`config.mk`:
```
export PLATFORM = asap7
export DESIGN_NAME = multicycle_ctrl
export DESIGN_NICKNAME = d
export VERILOG_FILES = /design/src/rtl/ctrl_pkg.sv /design/src/rtl/alu_decoder.sv /design/src/rtl/multicycle_ctrl.sv
export SDC_FILE = /design/constraint.sdc
export NUM_CORES = 1
export LEC_CHECK = 0
export ABC_AREA = 1
export BUFFER_PORTS_ARGS = -buffer_cell BUFx2_ASAP7_75t_R
export CORE_MARGIN = 1.2
export CORE_UTILIZATION = 44
export CORNER = WC
export CTS_CLUSTER_SIZE = 20
export DETAILED_ROUTE_END_ITERATION = 10
export PLACE_DENSITY = 0.87
export SLEW_MARGIN = 20
export SYNTH_ARGS = -nofsm -noshare
export SYNTH_HDL_FRONTEND = slang
export SYNTH_SLANG_ARGS = --single-unit
```
`constraint.sdc`:
```
# times in ps, capacitances in fF
create_clock -name clk -period 300 [get_ports clk]
set_input_delay 30 -clock clk [delete_from_list [all_inputs] [get_ports clk]]
set_output_delay 30 -clock clk [all_outputs]
set_load 5 [all_outputs]
```
`src/rtl/ctrl_pkg.sv`:
```
// Shared encodings for the multicycle RV32 control unit: FSM states, opcodes,
// ALU operation codes and datapath mux selects.
package ctrl_pkg;

  typedef enum logic [3:0] {
    S_FETCH    = 4'd0,
    S_DECODE   = 4'd1,
    S_MEMADR   = 4'd2,
    S_MEMREAD  = 4'd3,
    S_MEMWRITE = 4'd4,
    S_MEMWB    = 4'd5,
    S_EXECR    = 4'd6,
    S_EXECI    = 4'd7,
    S_ALUWB    = 4'd8,
    S_BEQ      = 4'd9,
    S_JAL      = 4'd10,
    S_TRAP     = 4'd11
  } state_e;

  localparam logic [6:0] OP_LW  = 7'b0000011;
  localparam logic [6:0] OP_SW  = 7'b0100011;
  localparam logic [6:0] OP_R   = 7'b0110011;
  localparam logic [6:0] OP_I   = 7'b0010011;
  localparam logic [6:0] OP_BEQ = 7'b1100011;
  localparam logic [6:0] OP_JAL = 7'b1101111;

  localparam logic [2:0] F3_ADD = 3'b000;
  localparam logic [2:0] F3_OR  = 3'b110;
  localparam logic [2:0] F3_AND = 3'b111;

  typedef enum logic [1:0] {
    ALUOP_ADD   = 2'b00,
    ALUOP_SUB   = 2'b01,
    ALUOP_FUNCT = 2'b10
  } aluop_e;

  localparam logic [1:0] ALU_ADD = 2'b00;
  localparam logic [1:0] ALU_SUB = 2'b01;
  localparam logic [1:0] ALU_AND = 2'b10;
  localparam logic [1:0] ALU_OR  = 2'b11;

  localparam logic       ADR_PC     = 1'b0;
  localparam logic       ADR_RESULT = 1'b1;

  localparam logic [1:0] RES_ALUOUT    = 2'b00;
  localparam logic [1:0] RES_RDATA     = 2'b01;
  localparam logic [1:0] RES_ALURESULT = 2'b10;

  localparam logic [1:0] SRCA_PC    = 2'b00;
  localparam logic [1:0] SRCA_OLDPC = 2'b01;
  localparam logic [1:0] SRCA_RD1   = 2'b10;

  localparam logic [1:0] SRCB_RD2  = 2'b00;
  localparam logic [1:0] SRCB_IMM  = 2'b01;
  localparam logic [1:0] SRCB_FOUR = 2'b10;

  localparam logic [1:0] IMM_I = 2'b00;
  localparam logic [1:0] IMM_S = 2'b01;
  localparam logic [1:0] IMM_B = 2'b10;
  localparam logic [1:0] IMM_J = 2'b11;

  function automatic logic [1:0] imm_src_of(input logic [6:0] op);
    case (op)
      OP_SW:   return IMM_S;
      OP_BEQ:  return IMM_B;
      OP_JAL:  return IMM_J;
      default: return IMM_I;
    endcase
  endfunction

  function automatic logic f3_supported(input logic [2:0] funct3);
    return (funct3 == F3_ADD) || (funct3 == F3_OR) || (funct3 == F3_AND);
  endfunction

endpackage

```
`src/rtl/alu_decoder.sv`:
```
// Maps the FSM's ALUOp plus instruction fields onto the simple_alu control code.
module alu_decoder
  import ctrl_pkg::*;
(
  input  aluop_e     alu_op,
  input  logic [2:0] funct3,
  input  logic       funct7b5,
  input  logic       op5,
  output logic [1:0] alu_control
);

  // NOTE: assign a default before the case so every path drives the output and no latch is inferred.
  always_comb begin
    alu_control = ALU_ADD;
    case (alu_op)
      ALUOP_SUB: alu_control = ALU_SUB;
      ALUOP_FUNCT: begin
        case (funct3)
          F3_ADD:  alu_control = (op5 & funct7b5) ? ALU_SUB : ALU_ADD;
          F3_AND:  alu_control = ALU_AND;
          F3_OR:   alu_control = ALU_OR;
          default: alu_control = ALU_ADD;
        endcase
      end
      default: alu_control = ALU_ADD;
    endcase
  end

endmodule

```
`src/rtl/multicycle_ctrl.sv`:
```
// Multicycle RV32 control FSM: sequences fetch/decode/execute and drives the
// datapath enables, mux selects and ALU control.
module multicycle_ctrl
  import ctrl_pkg::*;
#(
  parameter state_e RESET_STATE = S_FETCH
) (
  input  logic       clk,
  input  logic       reset,
  input  logic [6:0] op,
  input  logic [2:0] funct3,
  input  logic       funct7b5,
  input  logic       zero,
  output logic       PCWrite,
  output logic       AdrSrc,
  output logic       MemWrite,
  output logic       IRWrite,
  output logic [1:0] ResultSrc,
  output logic [1:0] ALUSrcA,
  output logic [1:0] ALUSrcB,
  output logic       RegWrite,
  output logic [1:0] ImmSrc,
  output logic [1:0] ALUControl,
  output logic       illegal
);

  state_e state_q, state_d;
  state_e out_state;
  aluop_e alu_op;
  logic   pc_update;
  logic   branch;

  // NOTE: sequential state uses non-blocking assignment so all flops update together at the edge.
  always_ff @(posedge clk) begin
    if (reset) state_q <= RESET_STATE;
    else       state_q <= state_d;
  end

  always_comb begin
    state_d = state_q;
    case (state_q)
      S_FETCH: state_d = S_DECODE;
      S_DECODE: begin
        case (op)
          OP_LW, OP_SW: state_d = S_MEMADR;
          OP_R:         state_d = f3_supported(funct3) ? S_EXECR : S_TRAP;
          OP_I:         state_d = f3_supported(funct3) ? S_EXECI : S_TRAP;
          OP_BEQ:       state_d = (funct3 == F3_ADD) ? S_BEQ : S_TRAP;
          OP_JAL:       state_d = S_JAL;
          default:      state_d = S_TRAP;
        endcase
      end
      S_MEMADR:  state_d = op[5] ? S_MEMWRITE : S_MEMREAD;
      S_MEMREAD: state_d = S_MEMWB;
      S_EXECR, S_EXECI, S_JAL:               state_d = S_ALUWB;
      S_ALUWB, S_MEMWB, S_MEMWRITE, S_BEQ:   state_d = S_FETCH;
      S_TRAP:    state_d = S_TRAP;
      default:   state_d = S_FETCH;
    endcase
  end

  // A cycle with reset asserted already shows fetch controls, so nothing half-done is written back.
  assign out_state = reset ? S_FETCH : state_q;

  always_comb begin
    AdrSrc    = ADR_PC;
    MemWrite  = 1'b0;
    IRWrite   = 1'b0;
    ResultSrc = RES_ALUOUT;
    ALUSrcA   = SRCA_PC;
    ALUSrcB   = SRCB_RD2;
    RegWrite  = 1'b0;
    illegal   = 1'b0;
    alu_op    = ALUOP_ADD;
    pc_update = 1'b0;
    branch    = 1'b0;
    case (out_state)
      S_FETCH: begin
        IRWrite   = 1'b1;
        ALUSrcB   = SRCB_FOUR;
        ResultSrc = RES_ALURESULT;
        pc_update = 1'b1;
      end
      S_DECODE: begin
        ALUSrcA = SRCA_OLDPC;
        ALUSrcB = SRCB_IMM;
      end
      S_MEMADR: begin
        ALUSrcA = SRCA_RD1;
        ALUSrcB = SRCB_IMM;
      end
      S_MEMREAD:  AdrSrc = ADR_RESULT;
      S_MEMWRITE: begin
        AdrSrc   = ADR_RESULT;
        MemWrite = 1'b1;
      end
      S_MEMWB: begin
        ResultSrc = RES_RDATA;
        RegWrite  = 1'b1;
      end
      S_EXECR: begin
        ALUSrcA = SRCA_RD1;
        ALUSrcB = SRCB_RD2;
        alu_op  = ALUOP_FUNCT;
      end
      S_EXECI: begin
        ALUSrcA = SRCA_RD1;
        ALUSrcB = SRCB_IMM;
        alu_op  = ALUOP_FUNCT;
      end
      S_ALUWB: RegWrite = 1'b1;
      S_BEQ: begin
        ALUSrcA = SRCA_RD1;
        ALUSrcB = SRCB_RD2;
        alu_op  = ALUOP_SUB;
        branch  = 1'b1;
      end
      S_JAL: begin
        ALUSrcA   = SRCA_OLDPC;
        ALUSrcB   = SRCB_FOUR;
        pc_update = 1'b1;
      end
      S_TRAP:  illegal = 1'b1;
      default: ;
    endcase
  end

  assign PCWrite = pc_update | (branch & zero);
  assign ImmSrc  = imm_src_of(op);

  alu_decoder u_alu_decoder (
    .alu_op      (alu_op),
    .funct3      (funct3),
    .funct7b5    (funct7b5),
    .op5         (op[5]),
    .alu_control (ALUControl)
  );

endmodule

```
## Word-level counts from Yosys, hierarchy flattened

Cells that the tools add are included.

| storage, ports and cells | value |
|---|---|
| flip-flop bits (word level) | 4 |
| bits of input ports | 14 |
| output and inout bits | 16 |
| logic and storage cells | 68 |

| operators by class | value |
|---|---|
| equality and inequality tests | 28 |
| muxes and demuxes | 22 |
| bitwise operators | 3 |
| reductions and logical operators | 14 |

Operators by type and width:

| cell | count |
|---|---|
| 4-bit by 3-bit == test with 1-bit output, second input constant | 6 |
| 4-bit == test, second input constant | 6 |
| 4-bit case mux with 6 select lines | 1 |
| 2-bit case mux with 2 select lines | 5 |
| 4-bit case mux with 5 select lines | 1 |
| 4-bit by 2-bit == test with 1-bit output, second input constant | 4 |
| 7-bit by 6-bit == test with 1-bit output, second input constant | 2 |
| 7-bit == test, second input constant | 2 |
| 4-bit two-way mux | 3 |
| 2-bit case mux with 3 select lines | 2 |
| 2-bit OR reduction | 6 |
| 4-bit by 1-bit == test with 1-bit output, second input constant | 2 |
| 4-bit zero test | 2 |
| 1-bit two-way mux | 8 |
| 7-bit by 2-bit == test with 1-bit output, second input constant | 1 |
| 7-bit by 5-bit == test with 1-bit output, second input constant | 1 |
| 3-bit == test, second input constant | 2 |
| 3-bit OR reduction | 2 |
| 4-bit OR reduction | 1 |
| 3-bit zero test | 1 |
| 3-bit two-way mux | 1 |
| 1-bit bitwise AND | 2 |
| 2-bit by 1-bit == test with 1-bit output, second input constant | 1 |
| 2-bit == test, second input constant | 1 |
| 3 further kinds | 4 |

## Longest topological paths before layout

Gate-level depths: netlist (run 1).

| logic depth | value |
|---|---|
| word-level depth | 6 |
| gate-level depth with buffers | 8 |
| depth with buffers taken out | 8 |

## Cells and area by module

Synthesis (run 1) repeated with hierarchy kept, for this count alone.

| unflattened totals | value |
|---|---|
| cell total of the unflattened synthesis | 99 |
| area total of the unflattened synthesis | 9.827 um^2 |

By module, submodules not included:

| module | instances | cells each | area each (um^2) | seq. area each (um^2) |
|---|---|---|---|---|
| multicycle_ctrl | 1 | 87 | 8.500 | 1.166 |
| alu_decoder | 1 | 12 | 1.327 | 0.000 |

## Worst setup path after synthesis (run 1)

Ideal clock, no wire load.

| timing | value |
|---|---|
| kind | register -> output |
| start | register state_q[3] |
| end | output port PCWrite |
| arrival | 331.2 ps |
| required time | 270.0 ps |
| path slack | -61.2 ps |
| cell stages (with the launch flop) | 6 |
| path buffers | 0 |
| cell sequence | DFFHQNx1 -> NAND2x2 -> NOR2x2 -> AO21x2 -> AO21x2 -> AO21x2 |

| on the way | value |
|---|---|
| word-level cells in the longest chain between the ends | 5 |
| elaborated cells between the ends (all ways) | 9 |
| classes of those cells | 2 x eq/ne; 3 x mux; 2 x bitwise; 2 x reduce/logical |

Ends and longest elaborated chain:

| element | RTL line | source |
|---|---|---|
| from (decl) | multicycle_ctrl.sv:27 | `state_e state_q, state_d;` |
| from (signal assigned) | multicycle_ctrl.sv:36 | `else state_q <= state_d;` |
| 4-bit two-way mux (*) | multicycle_ctrl.sv:63 | `assign out_state = reset ? S_FETCH : state_q;` |
| 4-bit == test / 4-bit zero test (equally long branches) | multicycle_ctrl.sv:77 | `case (out_state)` |
| 2-bit OR reduction (no source line) / 1-bit two-way mux (equally long branches) | - |  |
| 1-bit two-way mux / 1-bit bitwise AND (equally long branches) | multicycle_ctrl.sv:77, multicycle_ctrl.sv:128 |  |
| 1-bit OR (*) | multicycle_ctrl.sv:128 | `assign PCWrite = pc_update \| (branch & zero);` |
| to (decl) | multicycle_ctrl.sv:14 | `output logic PCWrite,` |

Mark *: on every way between the ends. The rest lies on a longest branch, timed or not.

## Final worst setup path (run 1)

Ends and elaborated chain as after synthesis.

==> flow_metrics.env, run 1 <==
export IMPL_cp_end_kind="output port"
export IMPL_place_ws_ps=-46.2
export IMPL_reg2reg_depth=8
export IMPL_yosysTopAreaCellShare=0.128
export IMPL_place_congestion=0.462
export IMPL_synth_most_common_cell="INVx1"
export IMPL_final_nets=170
export IMPL_synthArstFlopShare=0
export IMPL_reg_largest_list="state_q (4)"
export IMPL_port_buffers=29
export IMPL_multi_input_area_sq_um=7.28
export IMPL_violations="setup timing"
export IMPL_synth_top_area_cell="DFFHQNx1"
export IMPL_grt_overflow_total=0
export IMPL_antenna_cells=0
export IMPL_drive_gt1_frac=0.623
export IMPL_period_share=1.33
export IMPL_fmax_mhz=2500
export IMPL_root_buffer="BUFx2"
export IMPL_dp_hpwl_um=208
export IMPL_grt_pass1_wl_um=451
export IMPL_area_growth_pct=83.2
export IMPL_start_util=0.471
export IMPL_die_height_um=6.95
export IMPL_rsz0062_at_grt="yes"
export IMPL_synth_flop_cell="DFFHQNx1"
export IMPL_grtUsageTotal=0.0721
export IMPL_cts_buffers=3
export IMPL_vias=1117
export IMPL_syn_num_nets=108
export IMPL_max_cap_viol_count=0
export IMPL_regArea_sq_um=1.17
export IMPL_ys_ff_latch=4
export IMPL_synth_warnings=1
export IMPL_ys_types=22
export IMPL_clockBufferDepth=2
export IMPL_synth_yosys_seq_area_share=0.128
export IMPL_relSlewSlack=0.723
export IMPL_fin_crit_ps=400
export IMPL_cp_data_required_time_ps=270
export IMPL_design_area_sq_um=16.7
export IMPL_initialDrtViolationCount=11
export IMPL_wire_per_inst_um=1.69
export IMPL_syn_avg_cell_area_sq_um=0.0971
export IMPL_clkLatencyLatePin_ps=52
export IMPL_core_area_sq_um=19.4
export IMPL_cp_max_fo=3
export IMPL_power_density_nw_per_um2=14300
export IMPL_dpl_instance_area_sq_um=13.4
export IMPL_dieArea_sq_um=48.4
export IMPL_grt_pass1_vias=1040
export IMPL_ant_nets=0
export IMPL_setup_worst_path_class="flip-flop to output port"
export IMPL_grt_max_degree=7
export IMPL_worstMarginPinSlew_ps=88.8
export IMPL_largest_register_ffs=4
export IMPL_critPathLaunchType="flip-flop"
export IMPL_die_w_um=6.95
export IMPL_synth_cells=94
export IMPL_cts_hold_buf=0
export IMPL_power_mw=0.240
export IMPL_via_per_inst=6.01
export IMPL_syn_area_sq_um=9.13
export IMPL_timing_final_ws_setup_ps=-99.9
export IMPL_skew_ps=3.58
export IMPL_htreeDepth=1
export IMPL_ys_top_cells_by_count="INVx1 (17), NAND2x1 (10), NOR2x1 (8)"
export IMPL_first_pass_iters=2
export IMPL_regMostFlops="state_q"
export IMPL_hold_depth=4
export IMPL_power_leakage_nw=290
export IMPL_arrival_ps=370
export IMPL_hold_path_class="input port to flip-flop"
export IMPL_fin_util=0.864
export IMPL_drcViolationCount=0
export IMPL_routed_wl_um=314
export IMPL_fillers=79
export IMPL_drv_slew=0
export IMPL_fp_row_count=16
export IMPL_cts_tree="done"
export IMPL_clkSinkCount=4
export IMPL_setup_viol=18
export IMPL_status="finished, violations left"
export IMPL_fin_hold_ws_ps=55.9
export IMPL_path_clk_slew_ps=18
export IMPL_io_pins=30
export IMPL_ir_drop_v=0.00736
export IMPL_hold_viol=0
export IMPL_synthTopCellsByArea="DFFHQNx1 (13%), NAND2x1 (9.6%), INVx1 (8.1%), NOR2x1 (7.7%), AND2x2 (6.7%)"
[layout by cell type (no fill, tap or decap)]
| master | synthesis | routed |
|---|---|---|
| NAND3x1 | 2 | 2 |
| AND2x2 | 7 | 4 |
| BUFx12f | 0 | 2 |
| INVx2 | 1 | 4 |
| OR3x2 | 0 | 1 |
| OA21x2 | 3 | 3 |
| NOR2x1 | 8 | 6 |
| NAND2x1 | 10 | 9 |
| OR3x1 | 3 | 2 |
| BUFx6f | 0 | 15 |
| AO32x1 | 3 | 3 |
| INVx5 | 0 | 1 |
| NOR2x2 | 1 | 3 |
| OAI21x1 | 4 | 4 |
| AOI21x1 | 4 | 4 |
| AO221x1 | 2 | 1 |
| AND4x1 | 4 | 4 |
| INVx3 | 0 | 1 |
| AND3x1 | 6 | 3 |
| INVx8 | 1 | 1 |
| BUFx3 | 0 | 9 |
| BUFx2 | 4 | 38 |
| AO21x1 | 5 | 3 |
| AO21x2 | 3 | 5 |
| AND2x4 | 0 | 3 |
| OR4x1 | 1 | 1 |
| AND3x4 | 0 | 1 |
| DFFHQNx1 | 4 | 4 |
| INVx1 | 17 | 12 |
| AND3x2 | 0 | 2 |
| NAND2x2 | 1 | 2 |
| AO221x2 | 0 | 1 |
[report_power, final]
group	internal, mW	leakage, nW	switching, mW
registers	0.0211	10.9	0.00721
clock network	0.00783	2.83	0.00529
logic	0.106	276	0.0926
total	0.135	290	0.105
[final timing paths]
path,slack [ps],startpoint,endpoint
max,-100,state_q[3],PCWrite
min,56,op[5],state_q[2]
max reg2reg,-68,state_q[3],state_q[1]
min reg2reg,150,state_q[0],state_q[2]
[per-layer routing]
| metal | vias up | share of wire | routed length (um) | track usage |
|---|---|---|---|---|
| M5 | 0 | 0.041 | 13 | 0.0375 |
| M1 | 434 | - | - | - |
| M3 | 102 | 0.50 | 156 | 0.164 |
| M7 | - | 0 | 0 | 0 |
| M4 | 9 | 0.12 | 37 | 0.0161 |
| M6 | 0 | 0 | 0 | 0 |
| M2 | 572 | 0.34 | 107 | 0.130 |
[stage by stage]
| step | instances | TNS [ps] |
|---|---|---|
| final | 186 | -1402 |
| after global routing | 186 | -1556 |
| after CTS | 181 | -1271 |
| after detailed placement | 170 | -461 |
| after global placement | 170 | -368 |
| after floorplan | 94 | -136 |
[kinds of logic after synthesis]
family          Yosys count  synth area share
buf+inv                  23             0.136
simple gates             43             0.449
compound gates           24             0.288
flops                     4             0.128
[critical path: stages (launching register included)]
cell      delay [ps]
DFFHQNx1         105
NAND2x2           39
NOR2x2            21
AO21x2            40
AO21x2            41
AO21x2            40
BUFx6f            30
[area by class of cell]
type                            instances  area share
Sequential cell                         4      0.0697
Clock buffer                            3      0.0131
Timing Repair Buffer                   61       0.362
Tap cell                               32      0.0558
Inverter                               19      0.0645
Multi-Input combinational cell         67       0.435
[timing repair]
action,4_1_cts,5_1_grt
pin swaps,7,10
resized for setup,51,23
endpoints found under the setup margin,18,18
setup buffers,9,10
No activity file was read; power rests on OpenSTA's default activity.
==> run 2, diff against run 1 <==
==> constraint.sdc (replaced) <==
# times in ps, capacitances in fF
create_clock -name clk -period 300 [get_ports clk]
set_input_delay 15 -clock clk [delete_from_list [all_inputs] [get_ports clk]]
set_output_delay 15 -clock clk [all_outputs]
set_load 5 [all_outputs]
==> run 2 against run 1 <==
Effect of this change:
- the run still ends with setup timing unresolved
- sequential cell count did not move
- largest power group unchanged
- via count is 12% lower
- critical path type unchanged
- global-route usage down 0.96 points
- sequential power down 4%
- sequential share of layout area up 0.82 points
- die area did not move
- largest cell class unchanged
==> flow_metrics.env, run 2 (synthesis gave the netlist of run 1 again) <==
export IMPL_path_buf_inv=2
export IMPL_fin_crit_ps=387
export IMPL_status="finished, violations left"
export IMPL_fp_row_count=16
export IMPL_final_nets=160
export IMPL_setup_worst_path_class="flip-flop to output port"
export IMPL_grtUsageTotal=0.0626
export IMPL_min_from="reset"
export IMPL_period_share=1.29
export IMPL_max_stage_delay_ps=99
export IMPL_root_buffer="BUFx2"
export IMPL_final_common_cell="BUFx2"
export IMPL_first_pass_iters=3
export IMPL_path_cells="INVx1 > NOR2x1 > AND3x4 > AND4x1 > OR3x2 > BUFx6f"
export IMPL_hold_path_class="input port to flip-flop"
export IMPL_cpMaxStageDelayCell="DFFHQNx1"
export IMPL_stdcell_count=176
export IMPL_area_growth_pct=63.9
export IMPL_cp_end_kind="output port"
export IMPL_die_w_um=6.95
export IMPL_cts_tree="done"
export IMPL_skew_ps=1.69
export IMPL_fmax_mhz=2590
export IMPL_clkSinkCount=4
export IMPL_via_per_inst=5.60
export IMPL_antenna_cells=0
export IMPL_drive_gt1_frac=0.542
export IMPL_ant_nets=0
export IMPL_die_height_um=6.95
export IMPL_path_clk_slew_ps=14
export IMPL_place_ws_ps=-35.9
export IMPL_clkLatencyLatePin_ps=48
export IMPL_max_cap_viol_count=0
export IMPL_routed_wl_um=249
export IMPL_reg_largest_list="state_q (4)"
export IMPL_timing_final_ws_setup_ps=-86.5
export IMPL_regMostFlops="state_q"
export IMPL_power_mw=0.207
export IMPL_hold_viol=0
export IMPL_relSlewSlack=0.721
export IMPL_cp_top_family="simple AND/OR/NAND/NOR gates"
export IMPL_layout_common_cells="BUFx2 (35), INVx1 (15), NAND2x1 (10), BUFx3 (10)"
export IMPL_grt_max_degree=9
export IMPL_grt_pass1_wl_um=408
export IMPL_rsz0062_at_grt="yes"
export IMPL_place_congestion=0.468
export IMPL_drcViolationCount=0
export IMPL_grt_overflow_total=0
export IMPL_power_density_nw_per_um2=13800
export IMPL_htreeDepth=1
export IMPL_core_area_sq_um=19.4
export IMPL_start_util=0.471
export IMPL_grt_pass1_vias=980
export IMPL_arrival_ps=372
export IMPL_dp_hpwl_um=200
export IMPL_wire_per_inst_um=1.41
export IMPL_setup_viol=18
export IMPL_power_leakage_nw=229
export IMPL_clockBufferDepth=2
export IMPL_ir_drop_v=0.00563
export IMPL_dpl_cell_count=167
export IMPL_drv_slew=0
export IMPL_crit_path_start="state_q[3]"
export IMPL_io_pins=30
export IMPL_largest_register_ffs=4
export IMPL_port_buffers=29
export IMPL_violations="setup timing"
export IMPL_worstMarginPinSlew_ps=89.3
export IMPL_vias=985
export IMPL_cp_max_fo=5
export IMPL_reg2reg_from="state_q[3]"
export IMPL_initialDrtViolationCount=10
export IMPL_critPathLaunchType="flip-flop"
export IMPL_cts_buffers=3
export IMPL_dieArea_sq_um=48.4
export IMPL_cp_data_required_time_ps=285
==> run 2: changes by cell type in the layout (fill, tap and decap cells not counted), moves of 3 or more <==
cell	previous run	this run
INVx1	12	15
AND2x2	4	7
BUFx6f	15	6
BUFx2	38	35
AND2x4	3	0
==> run 2: worst paths after layout <==
path              endpoint  slack (ps)  depth (start not counted)
min             state_q[2]          20                          3
max          ALUControl[0]         -87                          6
min reg2reg     state_q[2]         138                          3
max reg2reg     state_q[1]         -41                          7
==> run 2: worst register-to-register path: stages, from the launching register on <==
cell      delay, ps
DFFHQNx1         99
INVx1            32
NOR2x1           27
BUFx2            34
BUFx2            31
OAI21x1          19
AO21x2           53
AOI21x1          25
==> run 2: layer usage <==
layer	up-vias	routed length [um]	track usage	share of wire
M1	414	-	-	-
M2	510	84	0.113	0.34
M3	54	133	0.150	0.53
M4	7	21	0.0178	0.084
M5	0	9	0.0183	0.036
M6	0	0	0	0
M7	-	0	0	0
==> run 2: final cells by class <==
cell class | count | area, sq um
inverters | 19 | 0.977
clock buffers | 3 | 0.219
multi-input cells | 67 | 6.94
flip-flops and latches | 4 | 1.17
repair buffers | 51 | 4.72
fillers | 101 | 4.40
well taps | 32 | 0.933
==> run 2: stage by stage <==
stage	setup TNS, ps	hold WS (ps)	instance area, sq um	util
2_1_floorplan	-88.2	47.8	9.16	-
3_3_place_gp	-156	81.2	13.2	0.680
3_5_place_dp	-227	81.4	13.2	0.680
4_1_cts	-882	29.3	14.5	0.749
5_1_grt	-1237	21.1	15.0	0.773
6_report	-978	19.8	15.0	0.773
==> run 2: what timing repair did <==
| item | in CTS | in global routing |
|---|---|---|
| hold buffers | 0 | 0 |
| gates resized for setup | 26 | 14 |
| setup buffers | 5 | 2 |
| endpoints found under the hold margin | 0 | 0 |
| pin swaps | 3 | 3 |
| setup endpoints to repair | 18 | 18 |
==> run 2: where the power goes <==
part	internal, mW	total [mW]	switching (mW)	leakage, nW
Clock	0.00781	0.0121	0.00434	2.83
Sequential	0.0212	0.0272	0.00602	10.9
Combinational	0.0869	0.167	0.0802	215
Total	0.116	0.207	0.0905	229
==> run 3, diff against run 2 <==
--- a/config.mk
+++ b/config.mk
@@ -13,6 +13,7 @@
 export CTS_CLUSTER_SIZE = 20
 export DETAILED_ROUTE_END_ITERATION = 10
 export PLACE_DENSITY = 0.87
+export REMOVE_ABC_BUFFERS = 1
 export SLEW_MARGIN = 20
 export SYNTH_ARGS = -nofsm -noshare
 export SYNTH_HDL_FRONTEND = slang
==> run 3 against run 2 <==
Effect of this change:
- clock-buffer cell count is the same
- clock power up 5%
- cell count increased by 0.57%
- the flow still finishes with violations (setup timing)
- routed wire length increased by 8.4%
- hold slack barely moved
- sequential power is essentially flat
- critical endpoint is now PCWrite
- worst setup slack improved by 10 ps
- combinational power increased by 3%
- sequential cell count stayed put
- clock skew grew 0.38 ps
- critical path depth is the same
- non-clock buffer count up 1
==> flow_metrics.env, run 3 (synthesis gave the netlist of run 1 again) <==
export IMPL_layout_common_cells="BUFx2 (37), INVx1 (14), NAND2x1 (10), BUFx3 (10), NOR2x1 (7)"
export IMPL_ant_nets=0
export IMPL_power_mw=0.211
export IMPL_drive_gt1_frac=0.545
export IMPL_port_buffers=29
export IMPL_io_pins=30
export IMPL_final_common_cell="BUFx2"
export IMPL_root_buffer="BUFx2"
export IMPL_largest_register_ffs=4
export IMPL_internal_power_mw=0.116
export IMPL_clkLatencyLatePin_ps=50
export IMPL_seq_power_share=0.127
export IMPL_setup_tns_ps=-797
export IMPL_drcViolationCount=0
export IMPL_swShare=0.448
export IMPL_grt_overflow_total=0
export IMPL_grt_pass1_wl_um=420
export IMPL_multi_input_area_sq_um=7.04
export IMPL_combPwrFrac=0.813
export IMPL_setup_worst_path_class="flip-flop to output port"
export IMPL_place_ws_ps=-29.2
export IMPL_vias=1023
export IMPL_period_share=1.25
export IMPL_first_pass_iters=2
export IMPL_r2r_end="state_q[1]"
export IMPL_htreeDepth=1
export IMPL_power_frac_clock=0.060
export IMPL_routed_wl_um=270
export IMPL_relSlewSlack=0.719
export IMPL_worstMarginPinSlew_ps=90.1
export IMPL_clockBufferDepth=2
export IMPL_regMostFlops="state_q"
export IMPL_area_growth_pct=65.5
export IMPL_die_w_um=6.95
export IMPL_regArea_sq_um=1.17
export IMPL_p_sw_mw=0.0946
export IMPL_cp_max_fo=3
export IMPL_cp_data_required_time_ps=285
export IMPL_reg2reg_from="state_q[1]"
export IMPL_setup_viol=18
export IMPL_hold_depth=3
export IMPL_violations="setup timing"
export IMPL_cts_buffers=3
export IMPL_dp_hpwl_um=199
export IMPL_via_per_inst=5.78
export IMPL_grt_max_degree=9
export IMPL_arrival_ps=361
export IMPL_hold_viol=0
export IMPL_reg2reg_depth=7
export IMPL_dieArea_sq_um=48.4
export IMPL_wire_per_inst_um=1.53
export IMPL_core_area_sq_um=19.4
export IMPL_max_cap_viol_count=0
export IMPL_path_clk_slew_ps=15
export IMPL_clkSinkCount=4
export IMPL_fin_crit_ps=376
export IMPL_fp_row_count=16
export IMPL_final_nets=161
export IMPL_die_height_um=6.95
export IMPL_start_util=0.471
export IMPL_place_congestion=0.459
export IMPL_power_leakage_nw=234
export IMPL_ir_drop_v=0.00654
export IMPL_drv_slew=0
export IMPL_antenna_cells=0
export IMPL_grtUsageTotal=0.0655
export IMPL_skew_ps=2.06
export IMPL_fmax_mhz=2660
export IMPL_timing_final_ws_setup_ps=-76.4
export IMPL_initialDrtViolationCount=26
export IMPL_hold_path_class="input port to flip-flop"
export IMPL_cp_end_kind="output port"
export IMPL_min_from="reset"
export IMPL_rsz0062_at_grt="yes"
export IMPL_cts_hold_buf=0
export IMPL_power_density_nw_per_um2=14000
export IMPL_cts_tree="done"
export IMPL_reg2reg_setup_slack_ps=-22
export IMPL_critPathLaunchType="flip-flop"
export IMPL_dpl_instance_area_sq_um=13.0
export IMPL_fillers=88
export IMPL_status="finished, violations left"
export IMPL_grt_pass1_vias=989
export IMPL_hold_end="state_q[3]"
export IMPL_reg_largest_list="state_q (4)"
export IMPL_design_area_sq_um=15.1
-- run 3: what timing repair did --
item                                    4_1_cts  5_1_grt
resized for setup                            38        9
pin swaps                                     5        7
endpoints found under the setup margin       18       18
setup buffers                                 5        7
-- run 3: area by class of cell --
| class | count | share of cell area |
|---|---|---|
| clock buffers | 3 | 0.0145 |
| inverters | 19 | 0.0656 |
| flip-flops and latches | 4 | 0.0772 |
| multi-input cells | 67 | 0.466 |
| well taps | 32 | 0.0618 |
| repair buffers | 52 | 0.315 |
-- run 3: how the worst max path moves through the flow --
| stage | startpoint | to | slack (ps) | depth (start not counted) |
|---|---|---|---|---|
| final | state_q[2] | PCWrite | -76 | 6 |
| after global routing | state_q[2] | PCWrite | -87 | 6 |
| after CTS | state_q[2] | PCWrite | -72 | 6 |
| after detailed placement | state_q[2] | PCWrite | -29 | 6 |
| after global placement | state_q[2] | PCWrite | -27 | 6 |
| after floorplan | state_q[3] | PCWrite | -63 | 5 |
-- run 3: per-layer routing --
layer,up-vias,GRT usage,routed length [um]
M2,530,0.122,90
M5,0,0.0322,11
M4,9,0.0204,28
M1,416,-,-
M7,-,0,0
M6,0,0,0
M3,68,0.142,139
-- run 3: per-stage QoR --
stage	hold slack (ps)	std cells	util
after floorplan	47.8	90	-
after global placement	81.9	166	0.671
after detailed placement	82.9	166	0.671
after CTS	16.9	174	0.755
after global routing	19.4	177	0.780
final	19.8	177	0.780
-- run 3: worst max-delay path, stage by stage (launching register included) --
cell      delay (ps)
DFFHQNx1          97
NAND2x2           42
NOR2x2            21
AO21x2            39
AO21x2            41
AO21x2            40
BUFx6f            30
-- run 3: power groups by stage --
stage	clock [mW]	sequential (mW)	combinational [mW]
6_report	0.0127	0.0269	0.172
3_5_place_dp	0	0.0271	0.128
4_1_cts	0.0128	0.0268	0.161
3_3_place_gp	0	0.0270	0.126
5_1_grt	0.0139	0.0271	0.179
2_1_floorplan	0	0.0279	0.0843
